[config.mk]
export PLATFORM = ihp-sg13g2
export DESIGN_NAME = motor_dac_adc_spi
export DESIGN_NICKNAME = d
export VERILOG_FILES = /design/src/rtl/motor_dac_adc_spi.sv
export SDC_FILE = /design/constraint.sdc
export NUM_CORES = 1
export LEC_CHECK = 0
export ABC_AREA = 1
export ABC_CLOCK_PERIOD_IN_PS = 1800
export BUFFER_PORTS_ARGS = -buffer_cell sg13g2_buf_1
export CAP_MARGIN = 20
export CORE_MARGIN = 24
export CORE_UTILIZATION = 59
export CTS_CLUSTER_SIZE = 8
export DETAILED_ROUTE_END_ITERATION = 8
export GPL_ROUTABILITY_DRIVEN = 0
export PLACE_DENSITY = 0.82
export SLEW_MARGIN = 20
export SYNTH_ARGS = -nofsm -noshare
export SYNTH_HDL_FRONTEND = slang
export SYNTH_SLANG_ARGS = --single-unit
[constraint.sdc]
create_clock -name clk_i -period 1.8 [get_ports clk_i]
set_input_delay 0.09 -clock clk_i [delete_from_list [all_inputs] [get_ports clk_i]]
set_output_delay 0.09 -clock clk_i [all_outputs]
set_load 0.02 [all_outputs]
[src/rtl/motor_dac_adc_spi.sv]
// SPI front end for the motor loop: serializes DAC setpoint writes and ADC Ufeed reads through one FSM.
// Define MOTOR_ADC_AVG4_EN to average four back-to-back ADC conversions per read.
module motor_dac_adc_spi #(
  parameter int         CLK_DIV    = 4,
  parameter logic [7:0] DAC_CMD    = 8'h30,
  parameter int         CONV_PULSE = 4,
  parameter int         CONV_WAIT  = 100,
  parameter int         CS_IDLE    = 8
) (
  input  logic        clk_i,
  input  logic        rst_i,
  input  logic        motor_data_in_en_i,
  input  logic [15:0] motor_data_in_i,
  input  logic        motor_rd_en_i,
  output logic        motor_Ufeed_en_o,
  output logic [15:0] motor_Ufeed_o,
  output logic        busy_o,
  output logic        dac_sclk_o,
  output logic        dac_cs_n_o,
  output logic        dac_mosi_o,
  output logic        adc_convst_o,
  output logic        adc_sclk_o,
  output logic        adc_cs_n_o,
  input  logic        adc_miso_i
);

  localparam logic [2:0] ST_IDLE      = 3'd0;
  localparam logic [2:0] ST_DAC_SHIFT = 3'd1;
  localparam logic [2:0] ST_ADC_CONV  = 3'd2;
  localparam logic [2:0] ST_ADC_SHIFT = 3'd3;
  localparam logic [2:0] ST_GAP       = 3'd4;

  localparam logic [15:0] LP_PH_RISE  = 16'(CLK_DIV - 1);
  localparam logic [15:0] LP_PH_FALL  = 16'(2 * CLK_DIV - 1);
  localparam logic [15:0] LP_CONV_HI  = 16'(CONV_PULSE - 1);
  localparam logic [15:0] LP_CONV_END = 16'(CONV_PULSE + CONV_WAIT - 1);
  localparam logic [15:0] LP_GAP_END  = 16'(CS_IDLE - 1);
  localparam logic [4:0]  LP_DAC_LAST = 5'd23;
  localparam logic [4:0]  LP_ADC_LAST = 5'd15;

  logic [2:0]  r_state;
  logic [15:0] r_phase;
  logic [4:0]  r_bit;
  logic [23:0] r_dac_sr;
  logic [15:0] r_adc_sr;
  logic [15:0] r_word;
  logic        r_wr_pend;
  logic        r_rd_pend;
  logic        r_busy;
  logic        r_dac_sclk;
  logic        r_dac_cs_n;
  logic        r_dac_mosi;
  logic        r_adc_convst;
  logic        r_adc_sclk;
  logic        r_adc_cs_n;
  logic [15:0] r_ufeed;
  logic        r_ufeed_en;

  logic        w_idle;
  logic        w_take_rd;
  logic        w_take_wr;
  logic        w_rd_active;
  logic [15:0] w_word_src;
  logic        w_bit_rise;
  logic        w_bit_end;

`ifdef MOTOR_ADC_AVG4_EN
  logic [17:0] r_acc;
  logic [1:0]  r_avg_cnt;
  logic        r_avg_more;
  logic [17:0] w_sum;

  assign w_sum       = r_acc + {2'b00, r_adc_sr};
  assign w_rd_active = (r_state == ST_ADC_CONV) || (r_state == ST_ADC_SHIFT) ||
                       ((r_state == ST_GAP) && r_avg_more);
`else
  assign w_rd_active = (r_state == ST_ADC_CONV) || (r_state == ST_ADC_SHIFT);
`endif

  // A request may be taken straight from the input pins in IDLE; reads win over writes.
  assign w_idle     = (r_state == ST_IDLE);
  assign w_take_rd  = w_idle && (r_rd_pend || motor_rd_en_i);
  assign w_take_wr  = w_idle && !w_take_rd && (r_wr_pend || motor_data_in_en_i);
  assign w_word_src = motor_data_in_en_i ? motor_data_in_i : r_word;
  assign w_bit_rise = (r_phase == LP_PH_RISE);
  assign w_bit_end  = (r_phase == LP_PH_FALL);

  // One-deep request capture: the newest write word wins, duplicate reads collapse.
  always_ff @(posedge clk_i) begin
    if (rst_i) begin
      r_wr_pend <= 1'b0;
      r_rd_pend <= 1'b0;
      r_word    <= 16'h0000;
    end else begin
      r_word    <= w_word_src;
      r_wr_pend <= w_take_wr ? 1'b0 : (r_wr_pend || motor_data_in_en_i);
      r_rd_pend <= w_take_rd ? 1'b0 : (r_rd_pend || (motor_rd_en_i && !w_rd_active));
    end
  end

  // Transaction FSM; every SPI pin is driven straight from a register.
  always_ff @(posedge clk_i) begin
    if (rst_i) begin
      r_state      <= ST_IDLE;
      r_phase      <= 16'd0;
      r_bit        <= 5'd0;
      r_dac_sr     <= 24'd0;
      r_adc_sr     <= 16'd0;
      r_busy       <= 1'b0;
      r_dac_sclk   <= 1'b0;
      r_dac_cs_n   <= 1'b1;
      r_dac_mosi   <= 1'b0;
      r_adc_convst <= 1'b0;
      r_adc_sclk   <= 1'b0;
      r_adc_cs_n   <= 1'b1;
      r_ufeed      <= 16'd0;
      r_ufeed_en   <= 1'b0;
`ifdef MOTOR_ADC_AVG4_EN
      r_acc        <= 18'd0;
      r_avg_cnt    <= 2'd0;
      r_avg_more   <= 1'b0;
`endif
    end else begin
      r_ufeed_en <= 1'b0;
      case (r_state)
        ST_IDLE: begin
          r_phase <= 16'd0;
          r_bit   <= 5'd0;
          if (w_take_rd) begin
            r_state      <= ST_ADC_CONV;
            r_busy       <= 1'b1;
            r_adc_convst <= 1'b1;
          end else if (w_take_wr) begin
            r_state    <= ST_DAC_SHIFT;
            r_busy     <= 1'b1;
            r_dac_cs_n <= 1'b0;
            r_dac_sr   <= {DAC_CMD, w_word_src};
            r_dac_mosi <= DAC_CMD[7];
          end else begin
            r_busy <= 1'b0;
          end
        end
        ST_DAC_SHIFT: begin
          if (w_bit_rise) begin
            r_dac_sclk <= 1'b1;
            r_phase    <= r_phase + 16'd1;
          end else if (w_bit_end) begin
            r_dac_sclk <= 1'b0;
            r_phase    <= 16'd0;
            if (r_bit == LP_DAC_LAST) begin
              r_state    <= ST_GAP;
              r_dac_cs_n <= 1'b1;
              r_dac_mosi <= 1'b0;
            end else begin
              r_bit      <= r_bit + 5'd1;
              r_dac_sr   <= {r_dac_sr[22:0], 1'b0};
              r_dac_mosi <= r_dac_sr[22];
            end
          end else begin
            r_phase <= r_phase + 16'd1;
          end
        end
        ST_ADC_CONV: begin
          if (r_phase == LP_CONV_END) begin
            r_state      <= ST_ADC_SHIFT;
            r_adc_convst <= 1'b0;
            r_adc_cs_n   <= 1'b0;
            r_phase      <= 16'd0;
            r_bit        <= 5'd0;
          end else begin
            r_phase <= r_phase + 16'd1;
            if (r_phase == LP_CONV_HI) begin
              r_adc_convst <= 1'b0;
            end else begin
              r_adc_convst <= r_adc_convst;
            end
          end
        end
        ST_ADC_SHIFT: begin
          if (w_bit_rise) begin
            r_adc_sclk <= 1'b1;
            r_adc_sr   <= {r_adc_sr[14:0], adc_miso_i};
            r_phase    <= r_phase + 16'd1;
          end else if (w_bit_end) begin
            r_adc_sclk <= 1'b0;
            r_phase    <= 16'd0;
            if (r_bit == LP_ADC_LAST) begin
              r_state    <= ST_GAP;
              r_adc_cs_n <= 1'b1;
`ifdef MOTOR_ADC_AVG4_EN
              if (r_avg_cnt == 2'd3) begin
                r_ufeed    <= w_sum[17:2];
                r_ufeed_en <= 1'b1;
                r_acc      <= 18'd0;
                r_avg_cnt  <= 2'd0;
                r_avg_more <= 1'b0;
              end else begin
                r_acc      <= w_sum;
                r_avg_cnt  <= r_avg_cnt + 2'd1;
                r_avg_more <= 1'b1;
              end
`else
              r_ufeed    <= r_adc_sr;
              r_ufeed_en <= 1'b1;
`endif
            end else begin
              r_bit <= r_bit + 5'd1;
            end
          end else begin
            r_phase <= r_phase + 16'd1;
          end
        end
        ST_GAP: begin
          if (r_phase == LP_GAP_END) begin
            r_phase <= 16'd0;
`ifdef MOTOR_ADC_AVG4_EN
            if (r_avg_more) begin
              r_state      <= ST_ADC_CONV;
              r_adc_convst <= 1'b1;
            end else begin
              r_state <= ST_IDLE;
              r_busy  <= 1'b0;
            end
`else
            r_state <= ST_IDLE;
            r_busy  <= 1'b0;
`endif
          end else begin
            r_phase <= r_phase + 16'd1;
          end
        end
        default: begin
          r_state      <= ST_IDLE;
          r_busy       <= 1'b0;
          r_phase      <= 16'd0;
          r_dac_sclk   <= 1'b0;
          r_dac_cs_n   <= 1'b1;
          r_dac_mosi   <= 1'b0;
          r_adc_convst <= 1'b0;
          r_adc_sclk   <= 1'b0;
          r_adc_cs_n   <= 1'b1;
        end
      endcase
    end
  end

  assign motor_Ufeed_en_o = r_ufeed_en;
  assign motor_Ufeed_o    = r_ufeed;
  assign busy_o           = r_busy;
  assign dac_sclk_o       = r_dac_sclk;
  assign dac_cs_n_o       = r_dac_cs_n;
  assign dac_mosi_o       = r_dac_mosi;
  assign adc_convst_o     = r_adc_convst;
  assign adc_sclk_o       = r_adc_sclk;
  assign adc_cs_n_o       = r_adc_cs_n;

endmodule

==> results.cfg, run 1 <==
[synthesis]
synth-seq-cells = 105
synth_mux_area_frac = 0
syn_area_sq_um = 8910
synth-simple-area-share = 0.170
avgSynthCellArea_sq_um = 15.9
synth_compound_area_frac = 0.176
synth_comb_area_leader = compound AO/OA/AOI/OAI gates
syn_inst = 560
synth-xor-area-share = 0.00489
yosysUniqueCellTypes = 31
seq_area_frac_synth = 0.578
ys_warn_count = 1

[clock_tree]
htree_levels = 4
tritoncts.num_buffers = 17
post_cts.repair.setup_buffers = 0
cts_resized = 0
worstSkewPairLatency_ps = 330
clk_pin_slew_ps = 40
root_buffer = buf_4
clockBufferDepth = 2
cts_sinks = 105
cts_tree = built
cts_hold_buf = 16

[power]
swShare = 0.240
internal_power_mw = 4.62
netSwitchingPower_mw = 1.46
finalPower_mw = 6.07
max-vdd-ir-drop_v = 0.00764
power.density_nw_per_um2 = 566
p_comb_frac = 0.202
clock_power_share = 0.201
seqPwrFrac = 0.597
p_leak_nw = 281

[timing]
timing.final.crit_share = 0.845
fmax_mhz = 657
drv_slew = 0
post-route-min-period_ps = 1520
layout_setup_ws_ps = 278
maxSlewHeadroom = 0.899
fin_skew_ps = 3.65
fanout_violations = 1
rsz0062_at_grt = no
setup_violations = 0
worst_slew_pin_slew_ps = 254
tns_ps = 0
final-hold-violation-count = 0

[floorplanning]
io_pins = 45
fp-row-count = 31
die_area_sq_um = 29200
tapCellCount = 0
die_w_microns = 171
dieHeight_microns = 171
initial_core_util = 0.621
core_sq_um = 14300

[worst_hold_path]
hold_path_class = in2reg

[global_routing]
grt_first_pass_wirelength_microns = 24200
grt_pass1_vias = 4200
grt_max_degree = 17
grtUsageTotal = 0.0702
antenna_found_initial = 0
grt_overflow = 0

[run_status]
status = finished, violations left
violations = fanout limit

[setup_path]
slowest_stage = dfrbpq_1
startpoint_type = flip-flop
crit_required_ps = 2010
critical_path.max_fanout = 8
endpoint_kind = flip-flop
arrival_ps = 1730
path_cells = nor2_2 > inv_1 > nor2_2 > inv_1 > nor3_1 > nor2_1 > nor2_1 > nand2_2 > inv_4 > buf_1 > o21ai_1 > a21oi_1
critPathKind = reg2reg
rrSetupSlack_ps = 280
critical_path.max_stage_delay_ps = 220

[cells_and_area]
multiInputGateArea_sq_um = 3120
diodes = 0
final_cells = 760
fillers = 635
drive_above_1_share = 0.0461
area_growth_syn_to_layout_pct = 20.5
fin_nets = 776
regArea_sq_um = 5140
utilization = 0.748

[place]
hpwl_microns = 10900
post-place-ws_ps = 308
port_buffers = 44
place_inst = 720

[route]
wl_per_cell_microns = 18.8
wl_microns = 14300
wirelength_metal2_microns = 7630
drtIter0Drc = 306
wl_metal4_microns = 409
ant_nets = 0
dr_total_vias = 4058
drt-pass1-iter-count = 4
drc = 0
viasPerCell = 5.34
wl_metal3_microns = 6230

[flow_run]
drv_cap = 0
-- cell families after synthesis --
kind of cell / Yosys count
AO/OA/AOI/OAI: 171
other: 1
flip-flops: 105
XOR/XNOR: 3
AND/OR/NAND/NOR: 179
buffers and inverters: 101
-- power groups by stage --
stage | combinational [mW] | clock (mW) | sequential (mW)
2_1_floorplan | 0.918 | 0 | 3.64
3_3_place_gp | 1.15 | 0 | 3.65
3_5_place_dp | 1.18 | 0 | 3.66
4_1_cts | 1.21 | 1.26 | 3.62
5_1_grt | 1.39 | 1.35 | 3.64
6_report | 1.23 | 1.22 | 3.63
-- through the flow --
step | hold slack, ps | cell area (sq um)
after floorplan | 190 | 9660
after detailed placement | 276 | 10000
after global placement | 267 | 10000
final | 23.0 | 10700
after global routing | 21.9 | 10700
after CTS | 1.26 | 10700
-- flip-flops by register name, indices dropped and copies added, names as in the netlist, 3 cells and up --
signal and flops:
r_dac_sr 23, r_adc_sr 16, r_word 16, r_bit 5, r_phase 16, motor_Ufeed_o 16, r_state 3
-- Yosys cell counts, drive strengths merged --
cell type	instances	area, sq um
a21oi	85	777
a221oi	1	14.5
a22oi	1	10.8
and2	2	18.1
and3	1	12.7
buf	29	238
dfrbpq	105	5140
inv	72	399
nand2	27	210
nand2b	18	169
nand3	14	127
nand3b	2	25.4
nand4	1	10.9
nor2	84	631
nor2b	7	67.1
nor3	19	194
nor4	4	43.5
o21ai	84	762
tiehi	1	7.26
xnor2	2	29.0
xor2	1	14.5
-- metal layers --
metal,GRT usage,vias to the layer above,part of all wire
Metal1,-,2209,-
Metal2,0.176,1762,0.53
Metal3,0.111,87,0.44
Metal4,0.000777,0,0.029
Metal5,0,-,0
-- worst paths after layout --
kind / from / end / depth (start not counted)
setup / recovery: r_state[0] / r_dac_sr[1] / 12
hold / removal: motor_data_in_i[3] / r_word[3] / 4
setup reg to reg: r_state[0] / r_dac_sr[1] / 12
hold reg to reg: motor_Ufeed_o[7] / motor_Ufeed_o[7] / 2
-- cells in the final DEF, fill, tap and decap left out, types with 14 or more instances in the layout --
cell type and count:
nand2_1 23, dlygate4sd3_1 16, nor3_1 16, buf_8 16, tiehi 105, a21oi_1 84, buf_1 85, o21ai_1 84
nor2_1 78, inv_1 77, nand2b_1 17, dfrbpq_1 105, nand3_1 14
-- worst max-delay path: cells and delay by family (launching register included) --
kind            cells  cell delay, ps
flops               1             220
compound gates      2             180
simple gates        6             610
buf+inv             4             400
-- cell type report --
type / count / area share
sequential: 105 / 0.479
clock buffer: 17 / 0.0365
clock inverter: 7 / 0.00355
inverter: 72 / 0.0372
tie: 105 / 0.0710
timing repair buffer: 101 / 0.0818
multi-input combinational: 353 / 0.290
Note: power is estimated with default switching activity, not from simulation.
==> run 2: changes to the inputs <==
--- a/config.mk
+++ b/config.mk
@@ -5,16 +5,16 @@
 export SDC_FILE = /design/constraint.sdc
 export NUM_CORES = 1
 export LEC_CHECK = 0
-export ABC_AREA = 1
-export ABC_CLOCK_PERIOD_IN_PS = 1800
+export ABC_AREA = 0
+export ABC_CLOCK_PERIOD_IN_PS = 1400
 export BUFFER_PORTS_ARGS = -buffer_cell sg13g2_buf_1
 export CAP_MARGIN = 20
 export CORE_MARGIN = 24
-export CORE_UTILIZATION = 59
+export CORE_UTILIZATION = 54
 export CTS_CLUSTER_SIZE = 8
 export DETAILED_ROUTE_END_ITERATION = 8
 export GPL_ROUTABILITY_DRIVEN = 0
-export PLACE_DENSITY = 0.82
+export PLACE_DENSITY = 0.78
 export SLEW_MARGIN = 20
 export SYNTH_ARGS = -nofsm -noshare
 export SYNTH_HDL_FRONTEND = slang
==> constraint.sdc (replaced) <==
create_clock -name clk_i -period 1.4 [get_ports clk_i]
set_input_delay 0.07 -clock clk_i [delete_from_list [all_inputs] [get_ports clk_i]]
set_output_delay 0.07 -clock clk_i [all_outputs]
set_load 0.02 [all_outputs]
==> results.cfg, run 2 <==
[run_status]
status = finished, violations left
violations = fanout limit, setup timing

[cells_and_area]
largest_reg_flops = 23
top_register = r_dac_sr
drive_above_1_share = 0.156
final_cells = 802
final_common_cell = tiehi
fin_nets = 818
diodes = 0
layout_common_cells = tiehi, dfrbpq_1, buf_1
area_growth_syn_to_layout_pct = 23.3

[setup_path]
arrival_ps = 1630
critPathKind = reg2reg
critPathTopFamily = simple AND/OR/NAND/NOR gates
rrSetupSlack_ps = -8
critical_path.max_stage_delay_ps = 190
endpoint_kind = flip-flop
crit_buf_inv = 3
slowest_stage = dfrbpq_2
cp_common_cell = buf_2
critical_path.max_fanout = 5
crit_required_ps = 1620
path_cells = nor4_2 > nand3_1 > buf_2 > o21ai_1 > buf_2 > inv_1 > a221oi_1 > mux2_1
startpoint_type = flip-flop

[power]
power.density_nw_per_um2 = 603
p_leak_nw = 423
finalPower_mw = 7.33
max-vdd-ir-drop_v = 0.0115

[timing]
layout_setup_ws_ps = -7.97
post-route-min-period_ps = 1410
timing.final.crit_share = 1.01
fanout_violations = 1
fin_skew_ps = 6.19
final-hold-violation-count = 0
drv_slew = 0
worst_slew_pin_slew_ps = 223
hold_slack_ps = 12.3
rsz0062_at_grt = yes
maxSlewHeadroom = 0.911
setup_violations = 2
tns_ps = -11.5
fmax_mhz = 710

[route]
drt-pass1-iter-count = 4
wl_per_cell_microns = 21.8
drtIter0Drc = 201
wl_microns = 17400
drc = 0
dr_total_vias = 4465
viasPerCell = 5.57
ant_nets = 0

[place]
hpwl_microns = 12900
port_buffers = 44
place_inst = 752
post-place-ws_ps = -21.1

[synthesis]
seq_area_frac_synth = 0.522
syn_area_sq_um = 9860
synth_flop_cell = dfrbpq_1
synthTopCellsByArea = dfrbpq_1, nand2_1, mux2_1
yosysUniqueCellTypes = 37
post-synth-top-count-cell = nand2_1
synth-seq-cells = 105
synth_commonest_cells = nand2_1, dfrbpq_1, a21oi_1
avgSynthCellArea_sq_um = 17.0
yosysTopAreaCell = dfrbpq_1
ys_warn_count = 1
yosysTopAreaCellShare = 0.522
syn_inst = 579

[global_routing]
grt_max_degree = 17
grt_first_pass_wirelength_microns = 27000
antenna_found_initial = 0
grt_overflow = 0
grt_pass1_vias = 4398
grtUsageTotal = 0.0677

[clock_tree]
clk_pin_slew_ps = 40
htree_levels = 4
root_buffer = buf_4
tritoncts.num_buffers = 17
worstSkewPairLatency_ps = 340
cts_sinks = 105
cts_tree = built
clockBufferDepth = 2

[floorplanning]
core_sq_um = 17800
io_pins = 45
fp-row-count = 35
tapCellCount = 0
dieHeight_microns = 183
die_area_sq_um = 33500
die_w_microns = 183
initial_core_util = 0.553

[worst_hold_path]
hold_path_class = in2reg

[flow_run]
drv_cap = 0
==> run 2: cell types whose count changed in the layout (fill, tap and decap cells not counted), moves of 28 or more <==
cell,change
nor2_1,-48
a21oi_2,+28
a21oi_1,-41
o21ai_1,-68
inv_1,-59
nand2_1,+68
nand2_2,+30
mux2_1,+31
==> run 2: through the flow <==
step	instance area, sq um	util
after floorplan	10600	-
after global placement	11000	0.617
after detailed placement	11000	0.617
after CTS	11500	0.646
after global routing	12200	0.681
final	12200	0.681
==> run 2: worst paths after layout <==
| check | start | to | cells past startpoint |
|---|---|---|---|
| hold / removal | motor_data_in_i[5] | r_word[5] | 3 |
| setup reg to reg | r_phase[11] | r_state[0] | 8 |
| setup / recovery | r_phase[11] | r_state[0] | 8 |
| hold reg to reg | motor_Ufeed_o[9] | motor_Ufeed_o[9] | 2 |
==> run 2: cell type report <==
cell class	count	area (sq um)
clock buffers	17	392
inverters	12	67.1
repair buffers	147	1460
tie cells	105	762
flip-flops and latches	105	5150
clock inverters	7	38.1
fillers	859	5690
multi-input cells	409	4290
==> run 2: worst register-to-register path, stage by stage, from the launching register on <==
cell      delay, ps
dfrbpq_2        190
nor4_2          160
nand3_1         160
buf_2           140
o21ai_1         130
buf_2           130
inv_1            40
a221oi_1        160
mux2_1          190
==> run 2: layer usage <==
layer	vias to the layer above	global-route usage	wire length, microns	part of all wire
Metal3	141	0.0975	6710	0.38
Metal1	2376	-	-	-
Metal2	1946	0.183	10100	0.58
Metal5	-	0	24	0.0014
Metal4	2	0	612	0.035
==> run 2: timing repair <==
| item | in CTS | in global routing |
|---|---|---|
| pin swaps | 2 | 46 |
| setup endpoints to repair | 13 | 66 |
| setup buffers | 1 | 15 |
| gates cloned | 0 | 0 |
| resized for setup | 2 | 78 |
| hold buffers | 5 | 7 |
| hold endpoints to repair | 5 | 7 |
==> run 2: cell families after synthesis <==
kind of cell,synth area share
and+or+nand+nor,0.234
DFF,0.522
AOI/OAI and AO/OA,0.102
buffers and inverters,0.0640
muxes,0.0570
xor gates and xnor gates,0.0206
other,0.000736
==> run 2: power breakdown <==
group	switching, mW	internal [mW]
sequential	0.0906	4.30
combinational	0.717	0.614
clock	0.729	0.878
total	1.54	5.79
==> run 3: changes to the inputs <==
--- a/config.mk
+++ b/config.mk
@@ -9,11 +9,13 @@
 export ABC_CLOCK_PERIOD_IN_PS = 1400
 export BUFFER_PORTS_ARGS = -buffer_cell sg13g2_buf_1
 export CAP_MARGIN = 20
+export CORE_ASPECT_RATIO = 1.2
 export CORE_MARGIN = 24
 export CORE_UTILIZATION = 54
 export CTS_CLUSTER_SIZE = 8
 export DETAILED_ROUTE_END_ITERATION = 8
 export GPL_ROUTABILITY_DRIVEN = 0
+export GPL_TIMING_DRIVEN = 0
 export PLACE_DENSITY = 0.78
 export SLEW_MARGIN = 20
 export SYNTH_ARGS = -nofsm -noshare
==> results.cfg, run 3 (synthesis gave the netlist of run 2 again) <==
[place]
placed_area_sq_um = 11200
hpwl_microns = 14300
place_inst = 757
port_buffers = 43

[route]
drc = 0
drt-pass1-iter-count = 5
ant_nets = 0
viasPerCell = 5.78
dr_total_vias = 4753
drtIter0Drc = 368
wl_metal3_microns = 7400
highest-signal-layer = Metal4
wl_metal4_microns = 1400
wl_per_cell_microns = 24.4
wirelength_metal2_microns = 11200
wl_microns = 20000

[setup_path]
endpoint_kind = flip-flop
critical_path.max_stage_delay_ps = 210
critical_path.max_fanout = 6
startpoint_type = flip-flop
crit_required_ps = 1560
cp_common_cell = buf_8
path_cells = nor4_2 > nand3_1 > buf_4 > or4_1 > a21oi_2 > buf_2 > buf_8 > buf_8 > nand2_2 > a21oi_1
rrSetupSlack_ps = -120
slowest_stage = or4_1
arrival_ps = 1690
critPathKind = reg2reg

[floorplanning]
dieHeight_microns = 196
io_pins = 45
fp-row-count = 38
die_area_sq_um = 33600
die_w_microns = 171
core_sq_um = 17700
tapCellCount = 0
initial_core_util = 0.557

[flow_run]
drv_cap = 0

[cells_and_area]
fillers = 760
regArea_sq_um = 5160
layout_common_cells = buf_1, tiehi, dfrbpq_1
largest_reg_flops = 23
diodes = 0
drive_above_1_share = 0.207
multiInputGateArea_sq_um = 4350
stdcell_area_sq_um = 12900
top_register = r_dac_sr
area_growth_syn_to_layout_pct = 30.8
fin_nets = 838
final_common_cell = buf_1
final_cells = 822

[power]
max-vdd-ir-drop_v = 0.00944
p_leak_nw = 394
power.density_nw_per_um2 = 665

[clock_tree]
root_buffer = buf_8
clk_pin_slew_ps = 30
cts_sinks = 105
clockBufferDepth = 2
cts_tree = built
tritoncts.num_buffers = 17
htree_levels = 4
worstSkewPairLatency_ps = 300

[timing]
drv_slew = 0
fanout_violations = 1
worst_slew_pin_slew_ps = 274
rsz0062_at_grt = yes
layout_setup_ws_ps = -122
maxSlewHeadroom = 0.891
setup_violations = 47
post-route-min-period_ps = 1520
fmax_mhz = 657
fin_skew_ps = 4.53
final-hold-violation-count = 0
timing.final.crit_share = 1.09

[run_status]
violations = fanout limit, setup timing
status = finished, violations left

[global_routing]
antenna_found_initial = 0
grt_first_pass_wirelength_microns = 30700
grt_max_degree = 17
grt_pass1_vias = 4678
grtUsageTotal = 0.0794
grt_overflow = 0

[worst_hold_path]
hold_path_class = in2reg
## run 3: changes by cell type in the layout (fill, tap and decap cells not counted), sizes merged
| cell | previous run | this run |
|---|---|---|
| buf | 152 | 182 |
| dlygate4sd3 | 12 | 2 |
## run 3: metrics by stage
| step | setup TNS [ps] | total power [mW] | util | worst slack, ps | hold slack (ps) |
|---|---|---|---|---|---|
| 2_1_floorplan | 0 | 5.24 | - | 57.9 | 180 |
| 3_3_place_gp | -1980 | 5.49 | 0.617 | -95.0 | 264 |
| 3_5_place_dp | -17680 | 5.59 | 0.630 | -471 | 265 |
| 4_1_cts | -691 | 8.37 | 0.701 | -67.7 | 10.7 |
| 5_1_grt | -7150 | 8.86 | 0.728 | -186 | 24.3 |
| 6_report | -2890 | 8.58 | 0.728 | -122 | 28.6 |
## run 3: layout make-up
type / count / share of cell area
flip-flops and latches: 105 / 0.400
multi-input cells: 409 / 0.337
repair buffers: 125 / 0.0992
tie cells: 105 / 0.0591
clock buffers: 17 / 0.0581
plain buffers: 42 / 0.0384
inverters: 12 / 0.00535
clock inverters: 7 / 0.00295
## run 3: what timing repair did
action                                 CTS  global route
pin swaps                               41            37
setup buffers                           26            24
setup endpoints to repair               77            75
hold buffers                             2             0
cloned                                   0             0
endpoints found under the hold margin    2             0
gates resized for setup                 75            53
## run 3: power by group
| part | internal (mW) | switching [mW] |
|---|---|---|
| logic | 0.759 | 0.862 |
| registers | 4.31 | 0.0637 |
| clock network | 1.72 | 0.863 |
## run 3: worst paths after layout
check             cells past startpoint            to          start
hold / removal                        3     r_rd_pend  motor_rd_en_i
setup / recovery                     10  r_dac_sr[10]     r_phase[8]
setup reg to reg                     10  r_dac_sr[10]     r_phase[8]
hold reg to reg                       1    r_phase[0]     r_phase[0]
## run 3: worst max-delay path: cells and delay by family, from the launching register on
kind,cells,cell delay [ps]
and+or+nand+nor,4,580
DFF,1,190
AOI/OAI and AO/OA,2,220
buffers and inverters,4,390
## run 3: per-layer routing
metal | up-vias | global-route usage
Metal1 | 2411 | -
Metal2 | 2139 | 0.218
Metal3 | 203 | 0.104
Metal4 | 0 | 0.00720
Metal5 | - | 0
